This run uses the IHP SG13G2 PDK with a modified .lib file. The gates' delay, capacitance and power values were changed, so the results differ from those of the original IHP SG13G2. The other PDK files (.lef, .gds, wire RC) are unchanged.

$ cat config.mk
export PLATFORM = ihp-sg13g2
export DESIGN_NAME = beat_decoder
export DESIGN_NICKNAME = d
export VERILOG_FILES = /design/src/rtl/beat_decoder.sv
export SDC_FILE = /design/constraint.sdc
export NUM_CORES = 1
export LEC_CHECK = 0
export BUFFER_PORTS_ARGS = -buffer_cell sg13g2_buf_2
export CAP_MARGIN = 20
export CORE_AREA = 22 22 85 88
export DETAILED_ROUTE_END_ITERATION = 10
export DIE_AREA = 0 0 107 110
export LIB_FILES = /design/modified/sg13g2_stdcell_typ_1p20V_25C.lib
export SLEW_MARGIN = 40
export SYNTH_ARGS = -nofsm -noshare
export SYNTH_HDL_FRONTEND = slang
export SYNTH_SLANG_ARGS = --single-unit
$ cat constraint.sdc
create_clock -name clk -period 0.9 [get_ports clk]
set_clock_uncertainty 0.15 [all_clocks]
set_input_delay 0.135 -clock clk [delete_from_list [all_inputs] [get_ports clk]]
set_output_delay 0.135 -clock clk [all_outputs]
set_load 0.05 [all_outputs]
$ cat src/rtl/beat_decoder.sv
// beat_decoder: receiving end of the 4-beat one-hot timing bus.
// Locks onto the T1..T4 rotation, emits one registered strobe per accepted
// beat (fetch/decode/exec/wb) and flags malformed or out-of-order beats.
// Optional feature: define BEAT_DECODER_STAT_EN to add the cycle_cnt port,
// a count of completed rotations (accepted T4 beats), modulo 2^CNT_W.

// One registered strobe per beat; high for exactly the cycle after 'set'.
module beat_decoder_strobe (
    input  logic clk,
    input  logic rst,
    input  logic set,
    output logic q
);
    // Strobe register, cleared by reset and by default every cycle
    always_ff @(posedge clk) begin
        if (rst) q <= 1'b0;
        else     q <= set;
    end
endmodule

module beat_decoder #(
    parameter bit RESYNC = 1'b1,
    parameter int CNT_W  = 8
) (
    input  logic             clk,
    input  logic             rst,
    input  logic [3:0]       T,
    output logic             fetch,
    output logic             decode,
    output logic             exec,
    output logic             wb,
    output logic             sync,
    output logic             err,
    output logic [1:0]       err_code
`ifdef BEAT_DECODER_STAT_EN
    ,
    output logic [CNT_W-1:0] cycle_cnt
`endif
);
    typedef enum logic [1:0] {
        SYNC = 2'd0,
        RUN  = 2'd1,
        ERR  = 2'd2
    } state_t;

    localparam logic [3:0] BEAT_T1 = 4'b0001;
    localparam logic [3:0] BEAT_T2 = 4'b0010;
    localparam logic [1:0] CODE_NOT_ONEHOT = 2'b01;
    localparam logic [1:0] CODE_OUT_OF_SEQ = 2'b10;

    state_t     state_q, state_d;
    logic [3:0] exp_q, exp_d;
    logic       err_q, err_d;
    logic [1:0] code_q, code_d;
    logic       sync_q, sync_d;
    logic [3:0] stb_d;
    logic [3:0] stb_q;
    logic       t_onehot;

    // Exactly one bit set; 0000 counts as not one-hot
    assign t_onehot = (T != 4'b0000) && ((T & (T - 4'd1)) == 4'b0000);

    // State, expected-beat and sticky error registers
    always_ff @(posedge clk) begin
        if (rst) begin
            state_q <= SYNC;
            exp_q   <= BEAT_T1;
            err_q   <= 1'b0;
            code_q  <= 2'b00;
            sync_q  <= 1'b0;
        end else begin
            state_q <= state_d;
            exp_q   <= exp_d;
            err_q   <= err_d;
            code_q  <= code_d;
            sync_q  <= sync_d;
        end
    end

    // Next-state logic: lock on T1, track the rotation, latch the first error
    always_comb begin
        state_d = state_q;
        exp_d   = exp_q;
        err_d   = err_q;
        code_d  = code_q;
        sync_d  = 1'b0;
        stb_d   = 4'b0000;
        case (state_q)
            SYNC: begin
                // Anything but T1 is ignored while hunting for the rotation
                if (T == BEAT_T1) begin
                    state_d = RUN;
                    exp_d   = BEAT_T2;
                    sync_d  = 1'b1;
                    stb_d   = BEAT_T1;
                end
            end
            RUN: begin
                if (T == exp_q) begin
                    stb_d  = T;
                    exp_d  = {exp_q[2:0], exp_q[3]};
                    sync_d = 1'b1;
                end else begin
                    err_d = 1'b1;
                    // Only the first cause is kept; err_code stays put afterwards
                    if (!err_q)
                        code_d = t_onehot ? CODE_OUT_OF_SEQ : CODE_NOT_ONEHOT;
                    exp_d   = BEAT_T1;
                    state_d = RESYNC ? SYNC : ERR;
                end
            end
            ERR: begin
                // Parked until reset; bus is ignored
            end
            default: begin
                state_d = SYNC;
                exp_d   = BEAT_T1;
            end
        endcase
    end

    // One strobe register per beat position
    genvar gi;
    generate
        for (gi = 0; gi < 4; gi++) begin : g_stb
            beat_decoder_strobe u_stb (
                .clk (clk),
                .rst (rst),
                .set (stb_d[gi]),
                .q   (stb_q[gi])
            );
        end
    endgenerate

    assign fetch    = stb_q[0];
    assign decode   = stb_q[1];
    assign exec     = stb_q[2];
    assign wb       = stb_q[3];
    assign sync     = sync_q;
    assign err      = err_q;
    assign err_code = code_q;

`ifdef BEAT_DECODER_STAT_EN
    logic [CNT_W-1:0] cnt_q;

    // Rotation counter: bumps on the same edge that sets wb, holds otherwise
    always_ff @(posedge clk) begin
        if (rst)           cnt_q <= '0;
        else if (stb_d[3]) cnt_q <= cnt_q + CNT_W'(1);
    end

    assign cycle_cnt = cnt_q;
`endif

endmodule

$ cat ihp-sg13g2_excerpts/config.mk
# From ihp-sg13g2/config.mk (excerpt)
# The design's config.mk overrides what is set with ?=.
export DONT_USE_CELLS += \
sg13g2_lgcp_1 \
sg13g2_sighold \
sg13g2_slgcp_1 \
sg13g2_dfrbp_2
export MIN_ROUTING_LAYER    ?= Metal2
export MAX_ROUTING_LAYER    ?= Metal5
$ cat ihp-sg13g2_excerpts/tech.lef
# From ihp-sg13g2/lef/sg13g2_tech.lef (excerpt)
LAYER Metal1
  TYPE ROUTING ;
  DIRECTION HORIZONTAL ;
  PITCH 0.42 ;
  WIDTH 0.16 ;
END Metal1
LAYER Metal2
  TYPE ROUTING ;
  DIRECTION VERTICAL ;
  PITCH 0.48 ;
  WIDTH 0.20 ;
END Metal2
LAYER Metal3
  TYPE ROUTING ;
  DIRECTION HORIZONTAL ;
  PITCH 0.42 ;
  WIDTH 0.20 ;
END Metal3
LAYER Metal4
  TYPE ROUTING ;
  DIRECTION VERTICAL ;
  PITCH 0.48 ;
  WIDTH 0.20 ;
END Metal4
LAYER Metal5
  TYPE ROUTING ;
  DIRECTION HORIZONTAL ;
  PITCH 0.42 ;
  WIDTH 0.20 ;
END Metal5
# From ihp-sg13g2/lef/sg13g2_stdcell.lef (excerpt)
SITE CoreSite
  CLASS CORE ;
  SIZE 0.48 BY 3.78 ;
END CoreSite
$ cat ihp-sg13g2_excerpts/setRC.tcl
# From ihp-sg13g2/setRC.tcl (excerpt)
# Resistance in kohm and capacitance in pF, per um of wire. Final timing uses extracted values instead.
set_layer_rc -layer Metal2 -resistance 2.53519E-03 -capacitance 1.69121E-04
set_layer_rc -layer Metal3 -resistance 1.54329E-03 -capacitance 1.82832E-04
set_layer_rc -layer Metal4 -resistance 6.31424E-04 -capacitance 1.66454E-04
set_layer_rc -layer Metal5 -resistance 6.84051E-04 -capacitance 8.57431E-05
set_wire_rc -signal -resistance 2.07259E-03 -capacitance 1.73072E-04
set_wire_rc -clock -resistance 2.48603E-03 -capacitance 1.44812E-04
$ cat ihp-sg13g2_excerpts/modified/cells.lib
/* Modified .lib (not the original IHP SG13G2 values) */
/* Excerpt of the modified library that the flow read. It holds, for a selection of cell families,
   the type with the most instances after synthesis of run 1. It also covers part of the worst setup
   path after layout of run 1. Some of that path's arcs have their delay table, with only the index
   points near the path's slews and loads. Where several tables fit an arc's edges, the slowest sets
   its delay; tables that set no delay on this path are left out. Further tables are examples, with
   their first few index points only. Other cells, attributes and tables are omitted. */
/* /design/modified/sg13g2_stdcell_typ_1p20V_25C.lib (modified) */
library (sg13g2_stdcell_typ_1p20V_25C) {
  delay_model : table_lookup;
  capacitive_load_unit (1,pf);
  leakage_power_unit : "1pW";
  time_unit : "1ns";
  voltage_unit : "1V";
  nom_voltage : 1.2;
  power_lut_template (POWER_7x7ds1) {
    variable_1 : input_transition_time;
    variable_2 : total_output_net_capacitance;
  }
  lu_table_template (TIMING_DELAY_7x7ds1) {
    variable_1 : input_net_transition;
    variable_2 : total_output_net_capacitance;
  }
  power_lut_template (passive_POWER_7x1ds1) {
    variable_1 : input_transition_time;
  }
  cell (sg13g2_a21o_1) {
    area : 12.7008;
    cell_leakage_power : 134.552;
    pin (X) {
      direction : "output";
      function : "((A1*A2)+B1)";
      max_capacitance : 0.3;
      internal_power () {
        related_pin : "B1";
        rise_power (POWER_7x7ds1) {
          index_1 ("0.0186, 0.0966");
          index_2 ("0.001, 0.0234");
          values ( \
            "0.00472872, 0.00504358", \
            "0.00445935, 0.00472656" \
          );
        }
      }
    }
    pin (A1) {
      direction : "input";
      capacitance : 0.00285346;
    }
    pin (A2) {
      direction : "input";
      capacitance : 0.00294771;
    }
    pin (B1) {
      direction : "input";
      capacitance : 0.00276321;
    }
  }
  cell (sg13g2_a21o_2) {
    area : 14.5152;
    pin (X) {
      direction : "output";
      function : "((A1*A2)+B1)";
      max_capacitance : 0.6;
      timing () {
        related_pin : "A2";
        timing_sense : positive_unate;
        timing_type : combinational;
        when : "!B1";
        cell_fall (TIMING_DELAY_7x7ds1) {
          index_1 ("0.0186, 0.0966");
          index_2 ("0.001, 0.0468");
          values ( \
            "0.121915, 0.196997", \
            "0.153013, 0.228152" \
          );
        }
      }
    }
    pin (A1) {
      direction : "input";
      capacitance : 0.00304367;
    }
    pin (A2) {
      direction : "input";
      capacitance : 0.003037;
    }
    pin (B1) {
      direction : "input";
      capacitance : 0.00288596;
    }
  }
  cell (sg13g2_and3_1) {
    area : 12.7008;
    cell_leakage_power : 167.195;
    pin (X) {
      direction : "output";
      function : "(A*B*C)";
      max_capacitance : 0.3;
      timing () {
        related_pin : "A";
        timing_sense : positive_unate;
        timing_type : combinational;
        cell_rise (TIMING_DELAY_7x7ds1) {
          index_1 ("0.0186, 0.0966");
          index_2 ("0.001, 0.0234");
          values ( \
            "0.0566373, 0.10427", \
            "0.076671, 0.124625" \
          );
        }
      }
    }
    pin (A) {
      direction : "input";
      capacitance : 0.00248501;
    }
    pin (B) {
      direction : "input";
      capacitance : 0.00246412;
    }
    pin (C) {
      direction : "input";
      capacitance : 0.00247203;
    }
  }
  cell (sg13g2_dfrbpq_1) {
    area : 48.9888;
    cell_leakage_power : 786.195;
    pin (Q) {
      direction : "output";
      function : "IQ";
      max_capacitance : 0.3;
    }
    pin (CLK) {
      direction : "input";
      capacitance : 0.00382216;
      internal_power () {
        rise_power (passive_POWER_7x1ds1) {
          index_1 ("0.0186, 0.0966, 0.174");
          values ( \
            "0.0100526, 0.00970106, 0.00972508" \
          );
        }
      }
    }
    pin (D) {
      direction : "input";
      capacitance : 0.00195908;
    }
    pin (RESET_B) {
      direction : "input";
      capacitance : 0.00701959;
    }
    ff (IQ,IQN) {
      clear : "RESET_B'";
      clocked_on : "CLK";
      next_state : "D";
    }
  }
  cell (sg13g2_dfrbpq_2) {
    area : 50.8032;
    pin (Q) {
      direction : "output";
      function : "IQ";
      max_capacitance : 0.6;
      timing () {
        related_pin : "CLK";
        timing_sense : non_unate;
        timing_type : rising_edge;
        cell_rise (TIMING_DELAY_7x7ds1) {
          index_1 ("0.0186, 0.0966");
          index_2 ("0.001, 0.0468");
          values ( \
            "0.12226, 0.174649", \
            "0.14967, 0.202053" \
          );
        }
      }
    }
    pin (CLK) {
      direction : "input";
      capacitance : 0.0038351;
    }
    pin (D) {
      direction : "input";
      capacitance : 0.00196413;
    }
    pin (RESET_B) {
      direction : "input";
      capacitance : 0.00708039;
    }
    ff (IQ,IQN) {
      clear : "RESET_B'";
      clocked_on : "CLK";
      next_state : "D";
    }
  }
  cell (sg13g2_inv_1) {
    area : 5.4432;
    cell_leakage_power : 64.8933;
    pin (Y) {
      direction : "output";
      function : "!(A)";
      max_capacitance : 0.3;
      timing () {
        related_pin : "A";
        timing_sense : negative_unate;
        timing_type : combinational;
        cell_rise (TIMING_DELAY_7x7ds1) {
          index_1 ("0.0186, 0.0966");
          index_2 ("0.001, 0.0234, 0.039");
          values ( \
            "0.0148066, 0.0611258, 0.0922586", \
            "0.02868, 0.0917129, 0.124086" \
          );
        }
      }
    }
    pin (A) {
      direction : "input";
      capacitance : 0.00378503;
    }
  }
  cell (sg13g2_mux2_1) {
    area : 18.144;
    cell_leakage_power : 300.534;
    pin (X) {
      direction : "output";
      function : "(!S*A0)+(S*A1)";
      max_capacitance : 0.3;
      timing () {
        related_pin : "A0";
        timing_sense : positive_unate;
        timing_type : combinational;
        cell_rise (TIMING_DELAY_7x7ds1) {
          index_1 ("0.0186, 0.0966, 0.174");
          index_2 ("0.001, 0.0234");
          values ( \
            "0.0583219, 0.110455", \
            "0.0845385, 0.136917", \
            "0.102379, 0.155416" \
          );
        }
      }
    }
    pin (A0) {
      direction : "input";
      capacitance : 0.00314202;
    }
    pin (A1) {
      direction : "input";
      capacitance : 0.00325961;
    }
    pin (S) {
      direction : "input";
      capacitance : 0.00570685;
    }
  }
  cell (sg13g2_nand2b_1) {
    area : 9.072;
    cell_leakage_power : 114.47;
    pin (Y) {
      direction : "output";
      function : "!(!A_N*B)";
      max_capacitance : 0.3;
    }
    pin (A_N) {
      direction : "input";
      capacitance : 0.00269062;
    }
    pin (B) {
      direction : "input";
      capacitance : 0.00363044;
    }
  }
  cell (sg13g2_nand4_1) {
    area : 10.8864;
    pin (Y) {
      direction : "output";
      function : "!(A*B*C*D)";
      max_capacitance : 0.3;
      timing () {
        related_pin : "B";
        timing_sense : negative_unate;
        timing_type : combinational;
        cell_fall (TIMING_DELAY_7x7ds1) {
          index_1 ("0.0186, 0.0966, 0.174");
          index_2 ("0.001, 0.0234");
          values ( \
            "0.0484318, 0.169455", \
            "0.0660311, 0.191233", \
            "0.0785645, 0.211885" \
          );
        }
      }
    }
    pin (A) {
      direction : "input";
      capacitance : 0.00344524;
    }
    pin (B) {
      direction : "input";
      capacitance : 0.00361241;
    }
    pin (C) {
      direction : "input";
      capacitance : 0.00363488;
    }
    pin (D) {
      direction : "input";
      capacitance : 0.00359921;
    }
  }
  cell (sg13g2_nor2_1) {
    area : 7.2576;
    cell_leakage_power : 89.5574;
    pin (Y) {
      direction : "output";
      function : "!(A+B)";
      max_capacitance : 0.3;
      timing () {
        related_pin : "A";
        timing_sense : negative_unate;
        timing_type : combinational;
        cell_rise (TIMING_DELAY_7x7ds1) {
          index_1 ("0.0186, 0.0966, 0.174");
          index_2 ("0.001, 0.0234, 0.039");
          values ( \
            "0.0272661, 0.112396, 0.170752", \
            "0.0426469, 0.132626, 0.191179", \
            "0.0510042, 0.150277, 0.209577" \
          );
        }
      }
    }
    pin (A) {
      direction : "input";
      capacitance : 0.00307109;
    }
    pin (B) {
      direction : "input";
      capacitance : 0.00294825;
    }
  }
  cell (sg13g2_o21ai_1) {
    area : 9.072;
    cell_leakage_power : 158.3;
    pin (Y) {
      direction : "output";
      function : "!((A1+A2)*B1)";
      max_capacitance : 0.3;
      timing () {
        related_pin : "A2";
        timing_sense : negative_unate;
        timing_type : combinational;
        cell_rise (TIMING_DELAY_7x7ds1) {
          index_1 ("0.0186, 0.0966");
          index_2 ("0.001, 0.0234, 0.039");
          values ( \
            "0.0584838, 0.216364, 0.323736", \
            "0.0878974, 0.251992, 0.359716" \
          );
        }
      }
    }
    pin (A1) {
      direction : "input";
      capacitance : 0.00357384;
    }
    pin (A2) {
      direction : "input";
      capacitance : 0.00354104;
    }
    pin (B1) {
      direction : "input";
      capacitance : 0.00340221;
    }
  }
  cell (sg13g2_or3_2) {
    area : 14.5152;
    cell_leakage_power : 172.089;
    pin (X) {
      direction : "output";
      function : "(A+B+C)";
      max_capacitance : 0.6;
      timing () {
        related_pin : "A";
        timing_sense : positive_unate;
        timing_type : combinational;
        cell_rise (TIMING_DELAY_7x7ds1) {
          index_1 ("0.0186, 0.0966");
          index_2 ("0.001, 0.0468, 0.078");
          values ( \
            "0.061809, 0.122945, 0.159404", \
            "0.0981434, 0.159865, 0.196219" \
          );
        }
      }
    }
    pin (A) {
      direction : "input";
      capacitance : 0.00248226;
    }
    pin (B) {
      direction : "input";
      capacitance : 0.00242068;
    }
    pin (C) {
      direction : "input";
      capacitance : 0.00230084;
    }
  }
  cell (sg13g2_tiehi) {
    area : 7.2576;
    cell_leakage_power : 98.7124;
    pin (L_HI) {
      direction : "output";
      function : "1";
    }
  }
  cell (sg13g2_xnor2_1) {
    area : 14.5152;
    cell_leakage_power : 233.72;
    pin (Y) {
      direction : "output";
      function : "!(A^B)";
      max_capacitance : 0.3;
      timing () {
        related_pin : "B";
        timing_sense : non_unate;
        timing_type : combinational;
        cell_rise (TIMING_DELAY_7x7ds1) {
          index_1 ("0.0186, 0.0966");
          index_2 ("0.001, 0.0234, 0.039");
          values ( \
            "0.0504398, 0.192825, 0.289149", \
            "0.0807198, 0.231359, 0.327994" \
          );
        }
      }
      internal_power () {
        related_pin : "B";
        rise_power (POWER_7x7ds1) {
          index_1 ("0.0186, 0.0966, 0.174");
          index_2 ("0.001, 0.0234, 0.039");
          values ( \
            "0.00795466, 0.0079216, 0.00774113", \
            "0.00761747, 0.00777512, 0.00773681", \
            "0.00762305, 0.00778906, 0.00773407" \
          );
        }
      }
    }
    pin (A) {
      direction : "input";
      capacitance : 0.00668993;
    }
    pin (B) {
      direction : "input";
      capacitance : 0.00605509;
    }
  }
}
(results with the modified .lib)
# The excerpt's cells in the synthesized netlist of run 1

Cells by type:

| cell                         | number | area (sq um) |
|---|---|---|
| dfrbpq_1                     | 13     | 636.9 |
| xnor2_1                      | 5      | 72.6 |
| nor2_1                       | 5      | 36.3 |
| inv_1                        | 4      | 21.8 |
| a21o_1                       | 3      | 38.1 |
| mux2_1                       | 2      | 36.3 |
| nand2b_1                     | 2      | 18.1 |
| o21ai_1                      | 2      | 18.1 |
| or3_2                        | 1      | 14.5 |
| and3_1                       | 1      | 12.7 |
| nand4_1                      | 1      | 10.9 |
| tiehi                        | 1      | 7.3 |
| types not in the excerpt (8) | 15     | 139.7 |
| total                        | 55     | 1,063.2 |

# Cell delays on the worst setup path of the routed design of run 1

With extracted wires. A load is pins plus wire; the timer also models wire resistance, so a delay can differ from the table's value at that load.

Kind: register to register
Launch clock arrival: 0.1202 ns

Arc by arc:

| cell     | timing arc | edges      | input wire delay (ns) | slew at the input (ns) | load (pF) | arc delay (ns) |
|---|---|---|---|---|---|---|
| dfrbpq_2 | CLK->Q     | rise->rise | 0.0000                | 0.0577                 | 0.0151    | 0.1521 |
| xnor2_1  | B->Y       | rise->rise | 0.0002                | 0.0320                 | 0.0084    | 0.1029 |
| nand4_1  | B->Y       | rise->fall | 0.0001                | 0.1033                 | 0.0087    | 0.1101 |
| a21o_2   | A2->X      | fall->fall | 0.0001                | 0.0899                 | 0.0193    | 0.1802 |
| o21ai_1  | A2->Y      | fall->rise | 0.0002                | 0.0519                 | 0.0028    | 0.0839 |

Arrival time: 0.7501 ns
Required time: 0.7828 ns
Setup slack: 0.0327 ns

(results with the modified .lib)
==> flow_results.xml, run 1 <==
<?xml version="1.0" encoding="UTF-8"?>
<metrics>
  <group name="synth">
    <metric name="synth.cells.most_frequent" unit="">13 x dfrbpq_1, 5 x nor2_1, 5 x xnor2_1, 4 x inv_1, 4 x nor2b_1</metric>
    <metric name="syn-cell-area" unit="um2">1060</metric>
    <metric name="yosysTopAreaCell" unit="">dfrbpq_1</metric>
    <metric name="syn-mean-instance-area" unit="um2">19.3</metric>
    <metric name="yosysWarnings" unit="">1</metric>
    <metric name="synth_flop_cell" unit="">dfrbpq_1</metric>
    <metric name="synth.distinct_cells" unit="">20</metric>
    <metric name="number_of_storage_elements_in_the_synthesis_netlist" unit="">13</metric>
    <metric name="synthTopCellsByArea" unit="">dfrbpq_1 60%, xnor2_1 6.8%, a21o_1 3.6%</metric>
    <metric name="synth-seq-area-share" unit="%">59.9</metric>
    <metric name="syn_inst_count" unit="">55</metric>
    <metric name="synth.most_common_cell" unit="">dfrbpq_1</metric>
    <metric name="netlist.area_leader.share" unit="%">59.9</metric>
  </group>
  <group name="clock_tree">
    <metric name="clock-root-buffer" unit="">buf_2</metric>
    <metric name="depth_of_the_cts_h_tree" unit="">1</metric>
    <metric name="cts_setup_buffers" unit="">0</metric>
    <metric name="clock_latency" unit="ns">0.12</metric>
    <metric name="tritoncts_num_sinks" unit="">13</metric>
    <metric name="path_clk_slew" unit="ns">0.06</metric>
    <metric name="tritoncts.num_buffers" unit="">3</metric>
    <metric name="tritoncts" unit="">built</metric>
    <metric name="cts-root-to-sink-buffers" unit="">2</metric>
  </group>
  <group name="place">
    <metric name="pre_cts_ws" unit="ns">0.0184</metric>
    <metric name="placed_cells_incl_taps" unit="">86</metric>
    <metric name="hpwlAfterDp" unit="um">1460</metric>
    <metric name="number_of_buffers_added_on_ports" unit="">13</metric>
    <metric name="gp_routability_congestion" unit="">0.464</metric>
    <metric name="place_area" unit="um2">1310</metric>
  </group>
  <group name="final_layout">
    <metric name="postLayoutCoreUtil" unit="%">34.5</metric>
    <metric name="flow.area_growth_from_synthesis" unit="%">31.2</metric>
    <metric name="layoutNonFillerInstCount" unit="">91</metric>
    <metric name="number_of_diodes_added_for_antenna_fixing" unit="">0</metric>
    <metric name="num-fill-cells" unit="">272</metric>
    <metric name="drive_above_1_share" unit="%">28.6</metric>
    <metric name="fin_area" unit="um2">1400</metric>
    <metric name="final_net_count" unit="">98</metric>
  </group>
  <group name="timing">
    <metric name="finalCriticalPeriod" unit="ns">0.867</metric>
    <metric name="sum_neg_setup_slack" unit="ns">0</metric>
    <metric name="number_of_endpoints_with_negative_hold_slack_in_the_final_report" unit="">0</metric>
    <metric name="max_slew_margin" unit="%">94.5</metric>
    <metric name="drv_fanout" unit="">0</metric>
    <metric name="worst_slack" unit="ns">0.0327</metric>
    <metric name="timing.hold.ws" unit="ns">0.0505</metric>
    <metric name="slew_viol_final" unit="">0</metric>
    <metric name="tightest_slew" unit="ns">0.138</metric>
    <metric name="grt_setup_unrepaired" unit="">true</metric>
    <metric name="max_clock_freq" unit="MHz">1150</metric>
    <metric name="finalSetupViolations" unit="">0</metric>
    <metric name="layout_worst_path_cycle_share" unit="%">96.4</metric>
  </group>
  <group name="power_and_ir_drop">
    <metric name="power.density_cell_area" unit="nW/um2">738</metric>
    <metric name="largest_voltage_drop_on_the_vdd_net" unit="mV">3.65</metric>
    <metric name="total_power" unit="mW">1.03</metric>
    <metric name="p_leak" unit="nW">281</metric>
  </group>
  <group name="floorplanning">
    <metric name="die-height" unit="um">110</metric>
    <metric name="die_area" unit="um2">11800</metric>
    <metric name="row_count" unit="">17</metric>
    <metric name="floorplan.initialDensity" unit="%">26.3</metric>
    <metric name="core_area" unit="um2">4040</metric>
    <metric name="io-pin-count" unit="">14</metric>
    <metric name="fp.dieW" unit="um">107</metric>
    <metric name="n_tap_cell" unit="">0</metric>
  </group>
  <group name="setup_path">
    <metric name="r2r_setup_slack" unit="ns">0.03</metric>
    <metric name="cp_slowest_cell" unit="">a21o_2</metric>
    <metric name="timing.critical_path.arrival" unit="ns">0.75</metric>
    <metric name="path_cells" unit="">xnor2_1 -&gt; nand4_1 -&gt; a21o_2 -&gt; o21ai_1</metric>
    <metric name="worstSetupEndpointType" unit="">flip-flop</metric>
    <metric name="cp_max_fo" unit="">5</metric>
    <metric name="slowest_delay" unit="ns">0.18</metric>
    <metric name="timing.setup.critical_path_class" unit="">reg2reg</metric>
    <metric name="worst_ep_required_time" unit="ns">0.78</metric>
    <metric name="cp-start-kind" unit="">flip-flop</metric>
    <metric name="worst_r2r_path_depth" unit="">4</metric>
  </group>
  <group name="routing">
    <metric name="drc" unit="">0</metric>
    <metric name="avgViaCountPerCell" unit="">5.09</metric>
    <metric name="metal3WireLength" unit="um">831</metric>
    <metric name="drt.antenna.violating_nets" unit="">0</metric>
    <metric name="dr.pass1.iters" unit="">3</metric>
    <metric name="routed_wl" unit="um">1870</metric>
    <metric name="wire_per_inst" unit="um">20.5</metric>
    <metric name="drt-metal2-wl" unit="um">999</metric>
    <metric name="detailroute.via_count" unit="">463</metric>
    <metric name="metal4_length" unit="um">39</metric>
    <metric name="dr.first_iter.drc_count" unit="">26</metric>
  </group>
  <group name="grt">
    <metric name="initial_antenna_violation_count" unit="">0</metric>
    <metric name="total_track_usage" unit="%">2.23</metric>
    <metric name="grt_pass1_vias" unit="">462</metric>
    <metric name="globalRouteOverflowTotal" unit="">0</metric>
    <metric name="global_route_wire_length_before_repair" unit="um">2760</metric>
    <metric name="grt_max_degree" unit="">8</metric>
  </group>
  <group name="job">
    <metric name="number_of_violations_of_the_max_capacitance_limit" unit="">0</metric>
  </group>
  <group name="outcome">
    <metric name="status" unit="">finished clean</metric>
  </group>
  <group name="worst_hold_path">
    <metric name="hold_removal_path_class" unit="">in2reg</metric>
    <metric name="whs_path_depth" unit="">4</metric>
  </group>
</metrics>
==> critical path, delay by kind of cell, from the launching register on <==
family	cells	cell delay (ns)
flip-flops	1	0.15
AO/OA/AOI/OAI	2	0.26
XOR/XNOR	1	0.10
AND/OR/NAND/NOR	1	0.11
==> timing repair <==
item                                    CTS  global route
endpoints found under the setup margin    0             6
hold buffers                              1             0
endpoints found under the hold margin     1             0
gates resized for setup                   0             8
==> cell families (layout without fill, tap and decap cells) <==
group           count (synthesis)  in the layout  synth area share [%]
compound gates                  9              9                  8.87
xor+xnor                        5              5                  6.83
buf+inv                         4             28                  2.05
flops                          13             13                  59.9
mux                             2              2                  3.41
other cells                     1             13                 0.683
simple gates                   21             21                  18.3
==> power by group <==
group | internal, mW | switching [mW]
registers | 0.718 | 0.00547
clock network | 0.0817 | 0.137
logic | 0.0328 | 0.0548
total | 0.832 | 0.197
==> final timing paths <==
| path | from | end |
|---|---|---|
| worst max register to register | exp_q[0] | exp_q[1] |
| worst max-delay path | exp_q[0] | exp_q[1] |
| worst min register to register | exp_q[1] | exp_q[1] |
| worst min-delay path | T[0] | g_stb[0].u_stb.q |
==> per-layer routing <==
metal / part of all wire, % / GRT usage [%]
Metal5: 0 / 0
Metal3: 44 / 3.47
Metal2: 53 / 5.68
Metal4: 2.1 / 0
==> layout by cell type (no fill, tap or decap), types with 3 or more instances in the layout <==
cell       n
a21oi_1    3
buf_1      5
buf_2     17
dfrbpq_1   9
dfrbpq_2   4
inv_1      4
nor2_1     5
nor2b_1    4
tiehi     13
xnor2_1    5
==> layout make-up <==
class                           instances  area, um2  share of cell area [%]
Multi-Input combinational cell         37        414                    29.6
Clock buffer                            4       41.7                    2.99
Tie cell                               13       94.3                    6.76
Inverter                                4       21.8                    1.56
Sequential cell                        13        644                    46.2
Timing Repair Buffer                   20        180                    12.9
==> flip-flops by register name, summed over array words and instances (netlist names) <==
signal,count
exp_q,4
g_stb.u_stb.q,4
err_code,2
err,1
state_q,1
sync,1
No activity file was read; power rests on OpenSTA's default activity.
==> inputs of run 2 (changes only) <==
CORE_AREA = 20 20 83 86   (was 22 22 85 88)
DIE_AREA = 0 0 103 106   (was 0 0 107 110)
(results with the modified .lib)
==> run 2 against run 1 <==
Critical path depth is 2 higher. Worst setup slack gained 0.024 ns. Clock power rose by 4%. Critical endpoint is now exp_q[2]. Highest routed layer unchanged.
==> flow_results.xml, run 2 (synthesis gave the netlist of run 1 again) <==
<?xml version="1.0" encoding="UTF-8"?>
<metrics>
  <group name="worst_hold_path">
    <metric name="whs_path_depth" unit="">4</metric>
    <metric name="hold_path_startpoint" unit="">T[2]</metric>
    <metric name="holdPathEnd" unit="">g_stb[2].u_stb.q</metric>
    <metric name="hold_removal_path_class" unit="">in2reg</metric>
  </group>
  <group name="timing">
    <metric name="tightest_slew" unit="ns">0.195</metric>
    <metric name="sum_neg_setup_slack" unit="ns">0</metric>
    <metric name="max_clock_freq" unit="MHz">1190</metric>
    <metric name="slew_viol_final" unit="">0</metric>
    <metric name="finalCriticalPeriod" unit="ns">0.844</metric>
    <metric name="drv_fanout" unit="">0</metric>
    <metric name="finalSetupViolations" unit="">0</metric>
    <metric name="grt_setup_unrepaired" unit="">false</metric>
    <metric name="layout_worst_path_cycle_share" unit="%">93.7</metric>
    <metric name="timing.hold.ws" unit="ns">0.0266</metric>
    <metric name="number_of_endpoints_with_negative_hold_slack_in_the_final_report" unit="">0</metric>
    <metric name="max_slew_margin" unit="%">92.2</metric>
    <metric name="worst_slack" unit="ns">0.0563</metric>
  </group>
  <group name="final_layout">
    <metric name="mostFrequentLayoutCell" unit="">buf_2</metric>
    <metric name="final_net_count" unit="">100</metric>
    <metric name="fin_area" unit="um2">1390</metric>
    <metric name="flow.area_growth_from_synthesis" unit="%">30.4</metric>
    <metric name="postLayoutCoreUtil" unit="%">36.7</metric>
    <metric name="most-common-layout-cells" unit="">17 x buf_2, 13 x dfrbpq_1, 13 x tiehi</metric>
    <metric name="number_of_diodes_added_for_antenna_fixing" unit="">0</metric>
    <metric name="drive_above_1_share" unit="%">20.4</metric>
  </group>
  <group name="setup_path">
    <metric name="worstReg2RegEnd" unit="">exp_q[0]</metric>
    <metric name="timing.setup.critical_path_class" unit="">in2reg</metric>
    <metric name="worstSetupEndpointType" unit="">flip-flop</metric>
    <metric name="worst_ep_required_time" unit="ns">0.79</metric>
    <metric name="timing.critical_path.arrival" unit="ns">0.74</metric>
    <metric name="cp_max_fo" unit="">6</metric>
    <metric name="crit-reg2reg-launch" unit="">exp_q[1]</metric>
    <metric name="worst_r2r_path_depth" unit="">5</metric>
    <metric name="r2r_setup_slack" unit="ns">0.06</metric>
    <metric name="cp-start-kind" unit="">input port</metric>
  </group>
  <group name="floorplanning">
    <metric name="core_area" unit="um2">3770</metric>
    <metric name="row_count" unit="">16</metric>
    <metric name="n_tap_cell" unit="">0</metric>
    <metric name="die-height" unit="um">106</metric>
    <metric name="floorplan.initialDensity" unit="%">28.2</metric>
    <metric name="fp.dieW" unit="um">103</metric>
    <metric name="die_area" unit="um2">10900</metric>
    <metric name="io-pin-count" unit="">14</metric>
  </group>
  <group name="power_and_ir_drop">
    <metric name="switching_share" unit="%">19.6</metric>
    <metric name="largest_voltage_drop_on_the_vdd_net" unit="mV">1.92</metric>
    <metric name="internal-power" unit="mW">0.830</metric>
    <metric name="net-switching-power" unit="mW">0.203</metric>
    <metric name="comb_power_share" unit="%">8.3</metric>
    <metric name="p_leak" unit="nW">253</metric>
    <metric name="power.density_cell_area" unit="nW/um2">746</metric>
    <metric name="share_clk_of_total_power" unit="%">22.0</metric>
    <metric name="sequentialPowerShare" unit="%">69.7</metric>
  </group>
  <group name="routing">
    <metric name="drt.antenna.violating_nets" unit="">0</metric>
    <metric name="avgViaCountPerCell" unit="">5.02</metric>
    <metric name="routed_wl" unit="um">1810</metric>
    <metric name="dr.pass1.iters" unit="">4</metric>
    <metric name="dr.first_iter.drc_count" unit="">11</metric>
    <metric name="wire_per_inst" unit="um">19.4</metric>
    <metric name="detailroute.via_count" unit="">467</metric>
    <metric name="drc" unit="">0</metric>
  </group>
  <group name="place">
    <metric name="gp_routability_congestion" unit="">0.514</metric>
    <metric name="place_area" unit="um2">1320</metric>
    <metric name="pre_cts_ws" unit="ns">0.0127</metric>
    <metric name="hpwlAfterDp" unit="um">1460</metric>
    <metric name="number_of_buffers_added_on_ports" unit="">13</metric>
  </group>
  <group name="clock_tree">
    <metric name="tritoncts.num_buffers" unit="">3</metric>
    <metric name="clock-root-buffer" unit="">buf_2</metric>
    <metric name="cts-root-to-sink-buffers" unit="">2</metric>
    <metric name="depth_of_the_cts_h_tree" unit="">1</metric>
    <metric name="clock_latency" unit="ns">0.12</metric>
    <metric name="path_clk_slew" unit="ns">0.06</metric>
    <metric name="tritoncts" unit="">built</metric>
    <metric name="tritoncts_num_sinks" unit="">13</metric>
  </group>
  <group name="grt">
    <metric name="grt_pass1_vias" unit="">473</metric>
    <metric name="global_route_wire_length_before_repair" unit="um">2790</metric>
    <metric name="initial_antenna_violation_count" unit="">0</metric>
    <metric name="grt_max_degree" unit="">8</metric>
    <metric name="globalRouteOverflowTotal" unit="">0</metric>
    <metric name="total_track_usage" unit="%">2.41</metric>
  </group>
  <group name="outcome">
    <metric name="status" unit="">finished clean</metric>
  </group>
  <group name="job">
    <metric name="number_of_violations_of_the_max_capacitance_limit" unit="">0</metric>
  </group>
</metrics>
==> run 2: what timing repair did <==
item | in CTS | in global routing
gates resized for setup | 0 | 1
hold buffers | 1 | 0
hold endpoints to repair | 1 | 0
endpoints found under the setup margin | 0 | 4
setup buffers | 0 | 1
==> run 2: power by group through the flow <==
stage	combinational (mW)	sequential, mW	clock [mW]
global placement	0.0808	0.733	0
global route	0.0945	0.719	0.260
finish	0.0860	0.721	0.227
floorplan	0.0436	0.743	0
detailed placement	0.0815	0.734	0
CTS	0.0838	0.720	0.237
==> run 2: stage by stage <==
| stage | power (mW) | instances |
|---|---|---|
| detailed placement | 0.815 | 87 |
| finish | 1.03 | 93 |
| CTS | 1.04 | 92 |
| global route | 1.07 | 93 |
| global placement | 0.814 | 87 |
| floorplan | 0.786 | 67 |
==> run 2: how the worst max path moves through the flow <==
stage | from | endpoint | slack [ns] | cells after the start
after floorplan | exp_q[3] | exp_q[1] | 0.01 | 4
final | rst | exp_q[2] | 0.06 | 6
after CTS | exp_q[2] | err_code[1] | 0.05 | 5
after global routing | exp_q[1] | exp_q[0] | 0.003 | 5
after detailed placement | T[0] | err_code[1] | 0.01 | 6
after global placement | T[0] | exp_q[3] | 0.02 | 6
==> run 2: critical path, stage by stage <==
cell and delay [ns]:
dlygate4sd3_1 0.25, buf_2 0.07, inv_1 0.05, nand2_1 0.07
nor3_1 0.08, a21o_1 0.09
==> run 2: layer usage <==
| metal | vias to the layer above | track usage [%] | wire length, um |
|---|---|---|---|
| Metal3 | 2 | 3.98 | 849 |
| Metal1 | 257 | - | - |
| Metal2 | 208 | 5.93 | 954 |
| Metal4 | 0 | 0 | 2 |
| Metal5 | - | 0 | 0 |
==> run 2: final cells by class <==
class | count | area [um2]
tie | 13 | 94.3
inverter | 4 | 21.8
timing repair buffer | 22 | 194
sequential | 13 | 637
clock buffer | 4 | 41.7
fill | 249 | 2390
multi-input combinational | 37 | 397
==> inputs of run 3 (changes only) <==
CORE_AREA = 18 18 81 84   (was 20 20 83 86)
DIE_AREA = 0 0 99 102   (was 0 0 103 106)
(results with the modified .lib)
==> run 3 against run 2 <==
Clock power decreased by 2%. First-iteration DRC count increased by 100%. Register-to-register slack about the same. Sequential share of layout area decreased by 1.1 points. Critical path depth decreased by 1. Global-route usage increased by 0.053 points. Die area decreased by 7.5%. Flip-flop and latch count unchanged. Non-clock buffer count increased by 1.
==> flow_results.xml, run 3 (synthesis gave the netlist of run 1 again) <==
<?xml version="1.0" encoding="UTF-8"?>
<metrics>
  <group name="setup_path">
    <metric name="timing.critical_path.arrival" unit="ns">0.75</metric>
    <metric name="worst_r2r_path_depth" unit="">5</metric>
    <metric name="cp_max_fo" unit="">3</metric>
    <metric name="critical-path-top-delay-family" unit="">simple AND/OR/NAND/NOR gates</metric>
    <metric name="cp_slowest_cell" unit="">a21o_1</metric>
    <metric name="worstReg2RegEnd" unit="">exp_q[0]</metric>
    <metric name="cp-start-kind" unit="">flip-flop</metric>
    <metric name="critical_path.n_buffers_inverters" unit="">1</metric>
    <metric name="path_cells" unit="">xnor2_1 -&gt; nand4_1 -&gt; a21o_1 -&gt; buf_2 -&gt; nand2b_1</metric>
    <metric name="timing.setup.critical_path_class" unit="">reg2reg</metric>
    <metric name="worst_ep_required_time" unit="ns">0.80</metric>
    <metric name="r2r_setup_slack" unit="ns">0.05</metric>
    <metric name="crit-reg2reg-launch" unit="">exp_q[3]</metric>
    <metric name="worstSetupEndpointType" unit="">flip-flop</metric>
    <metric name="slowest_delay" unit="ns">0.16</metric>
    <metric name="crit_path_start" unit="">exp_q[3]</metric>
  </group>
  <group name="clock_tree">
    <metric name="clock-root-buffer" unit="">buf_2</metric>
    <metric name="tritoncts_num_sinks" unit="">13</metric>
    <metric name="cts-root-to-sink-buffers" unit="">2</metric>
    <metric name="clock_latency" unit="ns">0.12</metric>
    <metric name="tritoncts" unit="">built</metric>
    <metric name="depth_of_the_cts_h_tree" unit="">1</metric>
    <metric name="path_clk_slew" unit="ns">0.06</metric>
    <metric name="tritoncts.num_buffers" unit="">3</metric>
  </group>
  <group name="grt">
    <metric name="grt_max_degree" unit="">8</metric>
    <metric name="grt_pass1_vias" unit="">463</metric>
    <metric name="total_track_usage" unit="%">2.46</metric>
    <metric name="global_route_wire_length_before_repair" unit="um">2660</metric>
    <metric name="globalRouteOverflowTotal" unit="">0</metric>
    <metric name="initial_antenna_violation_count" unit="">0</metric>
  </group>
  <group name="final_layout">
    <metric name="mostFrequentLayoutCell" unit="">buf_2</metric>
    <metric name="final_net_count" unit="">101</metric>
    <metric name="most-common-layout-cells" unit="">18 x buf_2, 13 x tiehi, 11 x dfrbpq_1</metric>
    <metric name="number_of_diodes_added_for_antenna_fixing" unit="">0</metric>
    <metric name="num-fill-cells" unit="">268</metric>
    <metric name="flow.area_growth_from_synthesis" unit="%">34.5</metric>
    <metric name="drive_above_1_share" unit="%">27.7</metric>
  </group>
  <group name="power_and_ir_drop">
    <metric name="power.density_cell_area" unit="nW/um2">724</metric>
    <metric name="share_clk_of_total_power" unit="%">21.5</metric>
    <metric name="net-switching-power" unit="mW">0.200</metric>
    <metric name="internal-power" unit="mW">0.835</metric>
    <metric name="switching_share" unit="%">19.3</metric>
    <metric name="sequentialPowerShare" unit="%">69.7</metric>
    <metric name="comb_power_share" unit="%">8.8</metric>
    <metric name="largest_voltage_drop_on_the_vdd_net" unit="mV">2.98</metric>
    <metric name="p_leak" unit="nW">273</metric>
  </group>
  <group name="worst_hold_path">
    <metric name="whs_path_depth" unit="">4</metric>
    <metric name="holdPathEnd" unit="">g_stb[1].u_stb.q</metric>
    <metric name="hold_path_startpoint" unit="">T[1]</metric>
    <metric name="hold_removal_path_class" unit="">in2reg</metric>
  </group>
  <group name="timing">
    <metric name="number_of_endpoints_with_negative_hold_slack_in_the_final_report" unit="">0</metric>
    <metric name="max_slew_margin" unit="%">91.3</metric>
    <metric name="layout_worst_path_cycle_share" unit="%">94.7</metric>
    <metric name="max_clock_freq" unit="MHz">1170</metric>
    <metric name="slew_viol_final" unit="">0</metric>
    <metric name="tightest_slew" unit="ns">0.218</metric>
    <metric name="grt_setup_unrepaired" unit="">true</metric>
    <metric name="worst_slack" unit="ns">0.0480</metric>
    <metric name="drv_fanout" unit="">0</metric>
    <metric name="finalCriticalPeriod" unit="ns">0.852</metric>
    <metric name="finalSetupViolations" unit="">0</metric>
    <metric name="timing.hold.ws" unit="ns">0.0436</metric>
  </group>
  <group name="floorplanning">
    <metric name="die-height" unit="um">102</metric>
    <metric name="row_count" unit="">17</metric>
    <metric name="core_area" unit="um2">4010</metric>
    <metric name="floorplan.initialDensity" unit="%">26.5</metric>
    <metric name="fp.dieW" unit="um">99</metric>
    <metric name="n_tap_cell" unit="">0</metric>
    <metric name="die_area" unit="um2">10100</metric>
    <metric name="io-pin-count" unit="">14</metric>
  </group>
  <group name="routing">
    <metric name="avgViaCountPerCell" unit="">4.89</metric>
    <metric name="dr.pass1.iters" unit="">4</metric>
    <metric name="routed_wl" unit="um">1680</metric>
    <metric name="drt-metal2-wl" unit="um">921</metric>
    <metric name="wire_per_inst" unit="um">17.9</metric>
    <metric name="metal4_length" unit="um">23</metric>
    <metric name="drt.antenna.violating_nets" unit="">0</metric>
    <metric name="metal3WireLength" unit="um">733</metric>
    <metric name="detailroute.via_count" unit="">460</metric>
    <metric name="dr.first_iter.drc_count" unit="">22</metric>
    <metric name="drc" unit="">0</metric>
  </group>
  <group name="place">
    <metric name="gp_routability_congestion" unit="">0.439</metric>
    <metric name="hpwlAfterDp" unit="um">1410</metric>
    <metric name="pre_cts_ws" unit="ns">0.000394</metric>
    <metric name="number_of_buffers_added_on_ports" unit="">13</metric>
  </group>
  <group name="outcome">
    <metric name="status" unit="">finished clean</metric>
  </group>
  <group name="job">
    <metric name="number_of_violations_of_the_max_capacitance_limit" unit="">0</metric>
  </group>
</metrics>
-- run 3: cell types whose count changed in the layout (fill, tap and decap cells not counted) --
cell,before,now
dfrbpq_1,13,11
nor3_1,3,1
dlygate4sd3_1,1,2
nor3_2,0,2
nor2_2,0,2
dfrbpq_2,0,2
buf_1,7,6
buf_2,17,18
nor2_1,5,3
-- run 3: worst max path at each step --
stage / end / cells after the start
after global routing: exp_q[0] / 5
after CTS: exp_q[2] / 5
after floorplan: exp_q[1] / 4
final: exp_q[0] / 5
after global placement: exp_q[2] / 6
after detailed placement: exp_q[2] / 6
-- run 3: power groups by stage --
stage	clock, mW	sequential (mW)	combinational [mW]
final	0.222	0.721	0.0913
after CTS	0.232	0.720	0.0868
after floorplan	0	0.743	0.0436
after global placement	0	0.733	0.0825
after detailed placement	0	0.733	0.0823
after global routing	0.252	0.720	0.101
-- run 3: stage by stage --
stage	area (um2)	TNS, ns	std cells	power (mW)	util (%)
global placement	1320	0	87	0.816	32.9
floorplan	1150	0	67	0.786	-
global route	1430	-0.0858	94	1.07	35.7
finish	1430	0	94	1.03	35.7
detailed placement	1320	0	87	0.816	32.9
CTS	1390	0	93	1.04	34.8
-- run 3: timing repair --
| item | 4_1_cts | 5_1_grt |
|---|---|---|
| hold endpoints to repair | 2 | 0 |
| setup buffers | 0 | 1 |
| hold buffers | 2 | 0 |
| endpoints found under the setup margin | 0 | 9 |
| resized for setup | 0 | 8 |
-- run 3: layer usage --
metal | track usage [%] | up-vias | part of all wire (%)
Metal2 | 6.39 | 194 | 55
Metal3 | 3.72 | 7 | 44
Metal1 | - | 259 | -
Metal5 | 0 | - | 0
Metal4 | 0 | 0 | 1.4
-- run 3: worst register-to-register path: cells and delay by family (launching register included) --
family          cells  stage delay [ns]
compound gates      1             0.16
simple gates        2             0.16
buf+inv             1             0.06
flops               1             0.15
xor+xnor            1             0.10
-- run 3: layout make-up --
cell class	instances	area, um2	share of cell area (%)
multi-input combinational	37	419	29.3
tie	13	94.3	6.60
sequential	13	640	44.8
timing repair buffer	23	212	14.8
inverter	4	21.8	1.52
clock buffer	4	41.7	2.92
